--- src/rtl/cpu_sram_arbiter.sv ---
// Arbitrates one single-port synchronous SRAM between instruction fetch and data load/store.
// Optional fetch anti-starvation burst limit: define CPU_SRAM_ARBITER_FAIRNESS_EN.
module cpu_sram_arbiter #(
  parameter int CPU_DATA_WIDTH   = 32,
  parameter int DATA_BURST_LIMIT = 4
) (
  input  logic                      clock,
  input  logic                      reset,
  input  logic                      fetch_request_valid,
  output logic                      fetch_request_ready,
  input  logic [CPU_DATA_WIDTH-1:0] fetch_address,
  input  logic                      fetch_cancel,
  output logic                      fetch_response_valid,
  output logic [CPU_DATA_WIDTH-1:0] fetch_response_data,
  input  logic                      data_request_valid,
  output logic                      data_request_ready,
  input  logic [3:0]                data_write_strobe,
  input  logic [CPU_DATA_WIDTH-1:0] data_address,
  input  logic [CPU_DATA_WIDTH-1:0] data_write_data,
  output logic                      data_response_valid,
  output logic [CPU_DATA_WIDTH-1:0] data_response_data,
  output logic                      sram_enable,
  output logic [3:0]                sram_write_strobe,
  output logic [CPU_DATA_WIDTH-1:0] sram_address,
  output logic [CPU_DATA_WIDTH-1:0] sram_write_data,
  input  logic [CPU_DATA_WIDTH-1:0] sram_read_data
);

  typedef enum logic [1:0] {
    S_IDLE         = 2'd0,
    S_FETCH        = 2'd1,
    S_FETCH_KILLED = 2'd2,
    S_DATA_READ    = 2'd3
  } state_t;

  state_t state_q, state_d;
  logic   force_fetch;
  logic   data_xfer;
  logic   fetch_xfer;

  assign data_request_ready  = !reset && !force_fetch;
  assign fetch_request_ready = !reset && (!data_request_valid || force_fetch);
  assign data_xfer           = data_request_valid && data_request_ready;
  assign fetch_xfer          = fetch_request_valid && fetch_request_ready && !data_xfer;

`ifdef CPU_SRAM_ARBITER_FAIRNESS_EN
  localparam int CNT_W = $clog2(DATA_BURST_LIMIT) + 1;
  localparam logic [CNT_W-1:0] BURST_MAX = CNT_W'(DATA_BURST_LIMIT);

  logic [CNT_W-1:0] data_burst_count_q, data_burst_count_d;

  assign force_fetch = fetch_request_valid && (data_burst_count_q == BURST_MAX);

  // Counts only data wins that actually made a waiting fetch wait.
  always_comb begin
    data_burst_count_d = data_burst_count_q;
    if (fetch_xfer || !fetch_request_valid) begin
      data_burst_count_d = '0;
    end else if (data_xfer && (data_burst_count_q != BURST_MAX)) begin
      data_burst_count_d = data_burst_count_q + 1'b1;
    end
  end

  always_ff @(posedge clock) begin
    if (reset) begin
      data_burst_count_q <= '0;
    end else begin
      data_burst_count_q <= data_burst_count_d;
    end
  end
`else
  assign force_fetch = 1'b0;
`endif

  always_comb begin
    sram_enable       = 1'b0;
    sram_write_strobe = 4'h0;
    sram_address      = '0;
    sram_write_data   = '0;
    if (data_xfer) begin
      sram_enable       = 1'b1;
      sram_write_strobe = data_write_strobe;
      sram_address      = data_address;
      sram_write_data   = data_write_data;
    end else if (fetch_xfer) begin
      sram_enable  = 1'b1;
      sram_address = fetch_address;
    end
  end

  // Remembers who owns the SRAM word arriving next cycle.
  always_comb begin
    state_d = S_IDLE;
    if (data_xfer) begin
      state_d = (data_write_strobe == 4'h0) ? S_DATA_READ : S_IDLE;
    end else if (fetch_xfer) begin
      state_d = fetch_cancel ? S_FETCH_KILLED : S_FETCH;
    end
  end

  always_ff @(posedge clock) begin
    if (reset) begin
      state_q <= S_IDLE;
    end else begin
      state_q <= state_d;
    end
  end

  // Gating with reset drops any response that lands during a reset cycle.
  assign fetch_response_valid = !reset && (state_q == S_FETCH) && !fetch_cancel;
  assign data_response_valid  = !reset && (state_q == S_DATA_READ);
  assign fetch_response_data  = sram_read_data;
  assign data_response_data   = sram_read_data;

endmodule

--- config.mk ---
export PLATFORM = ihp-sg13g2
export DESIGN_NAME = cpu_sram_arbiter
export DESIGN_NICKNAME = d
export VERILOG_FILES = /design/src/rtl/cpu_sram_arbiter.sv
export SDC_FILE = /design/constraint.sdc
export NUM_CORES = 1
export LEC_CHECK = 0
export CAP_MARGIN = 10
export CORE_AREA = 18 18 81 84
export CTS_CLUSTER_SIZE = 5
export DETAILED_ROUTE_END_ITERATION = 16
export DIE_AREA = 0 0 99 102
export DONT_BUFFER_PORTS = 1
export PLACE_DENSITY = 0.76
export SETUP_SLACK_MARGIN = 0.1
export SYNTH_ARGS = -nofsm -noshare
export SYNTH_HDL_FRONTEND = slang
export SYNTH_SLANG_ARGS = --single-unit
--- constraint.sdc ---
create_clock -name clock -period 0.8 [get_ports clock]
set_input_delay 0.08 -clock clock [delete_from_list [all_inputs] [get_ports clock]]
set_output_delay 0.08 -clock clock [all_outputs]
set_load 0.01 [all_outputs]
* Yosys cells after proc, flatten, opt, wreduce, memory -nomap -nowiden
Index checks and enable logic that the tools add are counted.
** Cells by class
- Multiplexer cells :: 10
- Equal/unequal tests :: 2
- Reductions and logical operators :: 12
** Operator list (count)
- $mux 32 :: 3
- $mux 2 :: 4
- $logic_and 1x1->1 :: 7
- $logic_not 1->1 :: 4
- $logic_not 4->1 :: 1
- $mux 4 :: 1
- $eq 2x1->1 const B :: 1
- $eq 2x2->1 const B :: 1
- $mux 1 :: 2
** Storage, ports and cells
- Input port bits :: 137
- Output and inout port bits :: 137
- Bits in registers :: 2

* Depth between registers and ports, before layout
Gate-level depths: netlist (run 1).
- Depth after elaboration :: 6
- Mapped depth :: 5

* Least setup slack after synthesis (run 1)
OpenSTA, ideal clock, no wires.
- Path type :: input port to output port
- Start :: input port reset
- End :: output port sram_address[10]
- Path slack :: 0.164 ns
- Cell stages on the path :: 4
- Arrival :: 0.556 ns
- Cell sequence :: nor2_2 -> nand2_2 -> buf_8 -> o21ai_1
** On the way
- Longest elaborated chain between the ends :: 6
** RTL lines
- start, declared :: line 8 : input logic reset,
- $logic_not 1->1 * :: line 41, 42
- $logic_and 1x1->1, on equally long branches :: line 42, 43
- $logic_and 1x1->1 or $logic_not 1->1 (tied branches) :: line 44 : assign fetch_xfer = fetch_request_valid && fetch_request_ready && !data_xfer;
- $logic_and 1x1->1 :: line 44
- $mux 32 :: line 85 : end else if (fetch_xfer) begin
- $mux 32 * :: line 80 : if (data_xfer) begin
- end, declared :: line 24 : output logic [CPU_DATA_WIDTH-1:0] sram_address,
Every way passes the cells marked *; elsewhere a longest branch is shown, timed or not.

* Worst setup path in the final report (run 1)
- Start :: register state_q[0]
- End :: output port fetch_response_valid
** On the way
- Longest elaborated chain between the ends :: 3
** RTL lines
- start, declared :: line 36 : state_t state_q, state_d;
- start signal, assigned :: line 105 : state_q <= state_d;
- $eq 2x1->1 :: line 110 : assign fetch_response_valid = !reset && (state_q == S_FETCH) && !fetch_cancel;
- $logic_and 1x1->1 (2 in a row) :: line 110
- end, declared :: line 13 : output logic fetch_response_valid,
Every way passes these cells.

==> flow_metrics.env, run 1 <==
export IMPL_status="finished, final reports clean"
export IMPL_max_flop_register="state_q"
export IMPL_fanout_violations=0
export IMPL_placed_area_um2=1450
export IMPL_drive_gt1_frac=0.176
export IMPL_grt_pass1_wl_um=9140
export IMPL_cts_num_sinks=2
export IMPL_finalSetupViolCount=0
export IMPL_place_inst=170
export IMPL_final_setup_worst_slack_ps=90.8
export IMPL_syn_instance_count=223
export IMPL_fin_cells=182
export IMPL_wl_metal2_um=3070
export IMPL_nFillCells=275
export IMPL_multiInputGateArea_um2=969
export IMPL_root_buffer="buf_2"
export IMPL_power_density_nw_per_um2=310
export IMPL_yosysSeqAreaShare=0.0502
export IMPL_max_cap_viol_count=0
export IMPL_die_x_um=99
export IMPL_synth_top_cells_by_count="buf_1, and2_1, inv_1"
export IMPL_worst_path_buf_inv=1
export IMPL_drt_iter0_drc=27
export IMPL_detailed_place_hpwl_um=6110
export IMPL_maxSlewViolCount=0
export IMPL_nWellTaps=0
export IMPL_worst_setup_path_type="register to primary output"
export IMPL_rows=17
export IMPL_maxSlewHeadroom=0.869
export IMPL_synth_area_leader_cell="buf_1"
export IMPL_netlist_area_um2=1950
export IMPL_finalHoldViolations=0
export IMPL_top_regs="state_q: 2 flops"
export IMPL_synth_top_area_frac=0.238
export IMPL_max_stage_delay_ps=290
export IMPL_fmax_mhz=1410
export IMPL_cts_clk_slew_worst_paths_ps=20
export IMPL_final_area_um2=1630
export IMPL_vias_per_cell=5.92
export IMPL_initial_core_util=0.486
export IMPL_postRouteAntennaNets=0
export IMPL_grtUsageTotal=0.0844
export IMPL_largest_register_ffs=2
export IMPL_fin_crit_ps=709
export IMPL_holdCritStartpoint="fetch_cancel"
export IMPL_core_area_um2=4010
export IMPL_rsz0062_at_grt="yes"
export IMPL_required_ps=720
export IMPL_numPortBuffers=0
export IMPL_grt_pass1_vias=1094
export IMPL_routed_via_count=1078
export IMPL_wl_metal4_um=266
export IMPL_hold_class="input pin to register"
export IMPL_fin_util=0.407
export IMPL_pre_cts_slack_ps=7.01
export IMPL_htree_levels=1
export IMPL_final_nets=321
export IMPL_yosysMostFrequentCell="buf_1"
export IMPL_grt_overflow=0
export IMPL_p_leak_nw=156
export IMPL_worst_slew_pin_slew_ps=329
export IMPL_crit_slowest_cell="nor4_1"
export IMPL_avgSynthCellArea_um2=8.75
export IMPL_critPathLaunchType="register"
export IMPL_cts_buffers=3
export IMPL_firstDrtPassIters=4
export IMPL_setup_tns_ps=0
export IMPL_fin_crit_sh=0.887
export IMPL_routed_wl_um=6850
export IMPL_grt_max_degree=9
export IMPL_yosys_register_bits=2
export IMPL_holdBufCountCts=0
export IMPL_gp_congestion=0.628
export IMPL_path_cells="inv_1 -> nor4_1"
export IMPL_ys_flop_type="dfrbpq_1"
export IMPL_arrival_ps=630
export IMPL_die_area_um2=10100
export IMPL_avgRoutedWirePerCell_um=37.6
export IMPL_yosys_top_cells_area="buf_1, and2_1, o21ai_1"
export IMPL_route_metal3_wl_um=3510
export IMPL_ios=274
export IMPL_drc=0
export IMPL_num_antenna_cells=0
export IMPL_cts_tree="built"
export IMPL_critPathTopFamily="simple AND/OR/NAND/NOR gates"
export IMPL_ir_drop_v=0.00139
export IMPL_antenna_found_initial=0
export IMPL_crit_fanout=2
export IMPL_area_growth_pct=-16.3
export IMPL_die_h_um=102
export IMPL_clockBufferDepth=2
export IMPL_regArea_um2=98.0
export IMPL_synth_cell_type_count=15
export IMPL_yosysWarningCount=1
export IMPL_worstSetupEndpointType="primary output"
export IMPL_cp_startpoint="state_q[0]"
-- what timing repair did --
item                                    in CTS  in global routing
cloned                                       0                  0
endpoints found under the setup margin      39                 48
pin swaps                                    2                  7
resized for setup                            7                 19
setup buffers                                5                  4
-- power breakdown --
| part | switching, W | internal (W) |
|---|---|---|
| logic | 0.000157 | 0.000104 |
| registers | 0.00000102 | 0.000140 |
| clock network | 0.0000322 | 0.0000726 |
| total | 0.000191 | 0.000316 |
-- cells in the final DEF, fill, tap and decap left out --
cell	n
buf_2	11
dfrbpq_1	2
o21ai_1	34
and3_1	1
buf_4	5
nand2_2	1
buf_1	13
nor4_1	2
nand2b_1	1
and2_1	27
inv_1	35
nor2b_2	1
nor2_2	1
and2_2	9
nand2_1	33
tiehi	2
buf_8	4
-- path summary, 6_finish.rpt --
check | endpoint | slack, ps | cells after the start
hold / removal | state_q[0] | 40 | 1
setup / recovery | fetch_response_valid | 90 | 2
-- layout make-up --
class,instances,share of cell area
multi-input cells,110,0.593
repair buffers,30,0.204
inverters,35,0.117
flip-flops and latches,2,0.0600
clock buffers,3,0.0167
tie cells,2,0.00889
-- kinds of logic (layout without fill, tap and decap cells) --
kind of cell | after synthesis | after routing | share of synthesized area
AND/OR/NAND/NOR | 76 | 76 | 0.328
other | 1 | 2 | 0.00372
buffers and inverters | 110 | 68 | 0.460
AO/OA/AOI/OAI | 34 | 34 | 0.158
flip-flops | 2 | 2 | 0.0502
-- per-layer routing --
metal	share of wire	vias up	track usage
Metal1	-	517	-
Metal2	0.45	518	0.181
Metal3	0.51	43	0.147
Metal4	0.039	0	0.0132
Metal5	0	-	0
-- per-stage QoR --
step | hold slack (ps) | power [W]
floorplan | 162 | 0.000456
CTS | 41.7 | 0.000490
finish | 41.8 | 0.000507
global route | 43.3 | 0.000546
global placement | 160 | 0.000374
detailed placement | 160 | 0.000378
No activity file was read; power rests on OpenSTA's default activity.
==> inputs of run 2 (changes only) <==
Settings changed: SETUP_SLACK_MARGIN 0.1 to 0.02.
==> run 2 against run 1 <==
- cell area decreased by 7.4%
- worst setup slack got worse by 0.96 ps
- fmax fell by 0.14%
- critical path depth grew 2
- clock power about the same
- sequential share of layout area increased by 0.48 points
- clock-buffer cell count is the same
- die area unchanged
- hold slack improved by 0.62 ps
==> flow_metrics.env, run 2 (synthesis gave the netlist of run 1 again) <==
export IMPL_status="finished, final reports clean"
export IMPL_grt_overflow=0
export IMPL_seqPwrFrac=0.290
export IMPL_crit_fanout=8
export IMPL_worst_setup_path_type="input pin to primary output"
export IMPL_routed_wl_um=6600
export IMPL_arrival_ps=630
export IMPL_finalSetupViolCount=0
export IMPL_postRouteAntennaNets=0
export IMPL_cts_num_sinks=2
export IMPL_die_area_um2=10100
export IMPL_drive_gt1_frac=0.103
export IMPL_avgRoutedWirePerCell_um=37.7
export IMPL_ios=274
export IMPL_firstDrtPassIters=4
export IMPL_root_buffer="buf_2"
export IMPL_cts_clk_slew_worst_paths_ps=20
export IMPL_critPathLaunchType="input pin"
export IMPL_layout_common_cells="and2_1, inv_1, o21ai_1"
export IMPL_maxSlewViolCount=0
export IMPL_drc=0
export IMPL_core_area_um2=4010
export IMPL_switching_share=0.385
export IMPL_gp_congestion=0.628
export IMPL_nWellTaps=0
export IMPL_grtUsageTotal=0.0815
export IMPL_power_switching_w=0.000186
export IMPL_power_density_nw_per_um2=321
export IMPL_max_cap_viol_count=0
export IMPL_max_flop_register="state_q"
export IMPL_fin_util=0.377
export IMPL_grt_pass1_vias=1049
export IMPL_setup_tns_ps=0
export IMPL_holdBufCountCts=0
export IMPL_clockBufferDepth=2
export IMPL_area_growth_pct=-22.5
export IMPL_vias_per_cell=6.01
export IMPL_final_nets=314
export IMPL_maxSlewHeadroom=0.867
export IMPL_pwr_share_comb=0.492
export IMPL_pwr_share_clk=0.217
export IMPL_rows=17
export IMPL_htree_levels=1
export IMPL_cts_buffers=3
export IMPL_rsz0062_at_grt="no"
export IMPL_initial_core_util=0.486
export IMPL_fanout_violations=0
export IMPL_fin_crit_ps=710
export IMPL_num_antenna_cells=0
export IMPL_hold_class="input pin to register"
export IMPL_die_h_um=102
export IMPL_grt_max_degree=9
export IMPL_fin_crit_sh=0.888
export IMPL_die_x_um=99
export IMPL_cts_tree="built"
export IMPL_final_common_cell="and2_1"
export IMPL_ir_drop_v=0.00107
export IMPL_largest_register_ffs=2
export IMPL_p_int_w=0.000298
export IMPL_drt_iter0_drc=26
export IMPL_detailed_place_hpwl_um=6110
export IMPL_finalHoldViolations=0
export IMPL_numPortBuffers=0
export IMPL_fmax_mhz=1410
export IMPL_antenna_found_initial=0
export IMPL_grt_pass1_wl_um=8840
export IMPL_routed_via_count=1052
export IMPL_worst_slew_pin_slew_ps=333
export IMPL_required_ps=720
export IMPL_p_leak_nw=163
export IMPL_worstSetupEndpointType="primary output"
export IMPL_top_regs="state_q: 2 flops"
==> run 2: changes by cell type in the layout (fill, tap and decap cells not counted) <==
cell,previous run,this run
and2_1,27,36
buf_8,4,2
buf_4,5,2
and2_2,9,0
buf_1,13,11
==> run 2: metal layers <==
| layer | up-vias | wire length [um] | global-route usage |
|---|---|---|---|
| Metal5 | - | 0 | 0 |
| Metal4 | 0 | 237 | 0.0132 |
| Metal3 | 46 | 3510 | 0.144 |
| Metal2 | 502 | 2850 | 0.172 |
| Metal1 | 504 | - | - |
==> run 2: power by group through the flow <==
stage | clock, W | combinational [W] | sequential (W)
6_report | 0.000105 | 0.000239 | 0.000141
5_1_grt | 0.000117 | 0.000265 | 0.000141
4_1_cts | 0.000105 | 0.000237 | 0.000141
3_5_place_dp | 0 | 0.000236 | 0.000142
3_3_place_gp | 0 | 0.000232 | 0.000142
2_1_floorplan | 0 | 0.000315 | 0.000141
==> run 2: final timing paths <==
check | startpoint | endpoint | slack [ps] | cells after the start
max | reset | sram_address[14] | 90 | 4
min | fetch_cancel | state_q[0] | 40 | 1
==> run 2: layout make-up <==
cell class,instances,area (um2)
tie cells,2,14.5
repair buffers,23,229
clock buffers,3,27.2
flip-flops and latches,2,98.0
multi-input cells,110,953
inverters,35,191
fillers,271,2500
==> run 2: stage by stage <==
step	area, um2	instances	setup WS (ps)	power (W)	hold WS, ps
2_1_floorplan	1960	224	164	0.000456	162
5_1_grt	1510	175	13.9	0.000523	42.9
4_1_cts	1480	173	31.6	0.000483	41.7
3_5_place_dp	1450	170	7.01	0.000378	160
6_report	1510	175	89.8	0.000485	42.4
3_3_place_gp	1450	170	7.46	0.000374	160
==> run 2: what timing repair did <==
| action | 4_1_cts | 5_1_grt |
|---|---|---|
| pin swaps | 0 | 1 |
| resized for setup | 2 | 4 |
| setup endpoints to repair | 9 | 22 |
| setup buffers | 0 | 2 |
==> run 2: critical path, cell delays in order <==
cell and delay (ps):
nor2_2 60, nand2_2 110, buf_1 170, o21ai_1 200
==> inputs of run 3 (changes only) <==
Settings changed: CORE_AREA 18 18 81 84 to 22 22 85 88, CTS_BUF_LIST set to sg13g2_buf_4 sg13g2_buf_8, DIE_AREA 0 0 99 102 to 0 0 107 110, SLEW_MARGIN set to 15.
==> run 3 against run 2 <==
- cell count fell by 2.3%
- clock-buffer cell count did not move
- clock power rose by 67%
- sequential power barely moved
- wire length rose by 11%
- sequential share of layout area fell by 0.28 points
- cell area rose by 4.6%
- combinational power rose by 8%
- die area rose by 17%
- total power rose by 18%
- largest power group unchanged
- first-iteration DRC count rose by 58%
==> flow_metrics.env, run 3 (synthesis gave the netlist of run 1 again) <==
export IMPL_maxSlewViolCount=0
export IMPL_ir_drop_v=0.00470
export IMPL_rows=17
export IMPL_setup_tns_ps=0
export IMPL_holdBufCountCts=0
export IMPL_die_h_um=110
export IMPL_grt_pass1_vias=995
export IMPL_min_delay_worst_endpoint="state_q[0]"
export IMPL_max_stage_delay_ps=150
export IMPL_ios=274
export IMPL_max_cap_viol_count=0
export IMPL_numPortBuffers=0
export IMPL_drive_gt1_frac=0.123
export IMPL_seqPwrFrac=0.245
export IMPL_cts_num_sinks=2
export IMPL_vias_per_cell=5.93
export IMPL_pwr_share_clk=0.305
export IMPL_gp_congestion=0.659
export IMPL_holdCritStartpoint="fetch_cancel"
export IMPL_finalHoldViolations=0
export IMPL_clockBufferDepth=2
export IMPL_cts_clk_slew_worst_paths_ps=20
export IMPL_crit_slowest_cell="buf_1"
export IMPL_die_area_um2=11800
export IMPL_final_nets=310
export IMPL_detailed_place_hpwl_um=6870
export IMPL_fmax_mhz=1380
export IMPL_required_ps=720
export IMPL_die_x_um=107
export IMPL_hold_class="input pin to register"
export IMPL_grtUsageTotal=0.0788
export IMPL_path_cells="nor2b_2 -> buf_2 -> buf_1 -> nand2_1 -> o21ai_1"
export IMPL_crit_fanout=8
export IMPL_num_antenna_cells=0
export IMPL_root_buffer="buf_4"
export IMPL_initial_core_util=0.483
export IMPL_final_common_cell="and2_1"
export IMPL_fanout_violations=0
export IMPL_largest_register_ffs=2
export IMPL_critPathLaunchType="input pin"
export IMPL_switching_share=0.345
export IMPL_postRouteAntennaNets=0
export IMPL_nWellTaps=0
export IMPL_drt_iter0_drc=41
export IMPL_pwr_share_comb=0.450
export IMPL_worst_slew_pin_slew_ps=273
export IMPL_fin_crit_sh=0.907
export IMPL_routed_wl_um=7320
export IMPL_worst_path_buf_inv=2
export IMPL_grt_max_degree=9
export IMPL_whs_ps=16.2
export IMPL_p_int_w=0.000376
export IMPL_firstDrtPassIters=4
export IMPL_grt_pass1_wl_um=9270
export IMPL_postCtsSetupBuffers=0
export IMPL_top_regs="state_q: 2 flops"
export IMPL_routed_via_count=1014
export IMPL_avgRoutedWirePerCell_um=42.8
export IMPL_grt_overflow=0
export IMPL_cts_tree="built"
export IMPL_cts_resized=2
export IMPL_critPathTopFamily="buffers and inverters"
export IMPL_layout_common_cells="and2_1, inv_1, o21ai_1"
export IMPL_worst_setup_path_type="input pin to primary output"
export IMPL_area_growth_pct=-19.0
export IMPL_antenna_found_initial=0
export IMPL_power_switching_w=0.000198
export IMPL_p_leak_nw=164
export IMPL_holdPathStages=1
export IMPL_drc=0
export IMPL_finalSetupViolCount=0
export IMPL_max_flop_register="state_q"
export IMPL_rsz0062_at_grt="no"
export IMPL_power_density_nw_per_um2=363
export IMPL_worstSetupEndpointType="primary output"
export IMPL_core_area_um2=4040
export IMPL_arrival_ps=650
export IMPL_maxSlewHeadroom=0.891
export IMPL_cts_buffers=3
export IMPL_htree_levels=1
export IMPL_status="finished, final reports clean"
export IMPL_fin_crit_ps=726
==> run 3: per-layer routing <==
metal	vias up	wire (um)	track usage
Metal1	494	-	-
Metal2	482	3080	0.164
Metal3	38	3960	0.139
Metal4	0	288	0.0151
Metal5	-	0	0
==> run 3: power groups by stage <==
stage / Combinational [W] / Sequential [W] / Clock, W
6_report: 0.000258 / 0.000141 / 0.000175
5_1_grt: 0.000283 / 0.000141 / 0.000195
4_1_cts: 0.000262 / 0.000141 / 0.000180
3_5_place_dp: 0.000260 / 0.000142 / 0
3_3_place_gp: 0.000258 / 0.000142 / 0
2_1_floorplan: 0.000315 / 0.000141 / 0
==> run 3: worst max path at each step <==
| stage | start | end | slack, ps | depth (start not counted) |
|---|---|---|---|---|
| after floorplan | reset | sram_address[10] | 160 | 4 |
| after detailed placement | data_request_valid | sram_address[27] | 3 | 6 |
| after CTS | data_request_valid | sram_address[27] | 70 | 6 |
| after global routing | data_request_valid | sram_address[30] | 20 | 5 |
| after global placement | data_request_valid | sram_address[30] | 20 | 5 |
| final | data_request_valid | sram_address[30] | 70 | 5 |
==> run 3: area by class of cell <==
class	count	area, um2
tie cells	2	14.5
inverters	35	191
repair buffers	19	281
flip-flops and latches	2	98.0
fillers	267	2460
multi-input cells	110	953
clock buffers	3	43.5
==> run 3: per-stage QoR <==
stage,power [W],util,setup slack (ps),cell area (um2),cells
detailed placement,0.000402,0.379,3.30,1530,168
global placement,0.000400,0.379,18.4,1530,168
floorplan,0.000456,-,164,1960,224
finish,0.000574,0.391,74.4,1580,171
CTS,0.000582,0.391,66.9,1580,171
global route,0.000619,0.391,20.1,1580,171
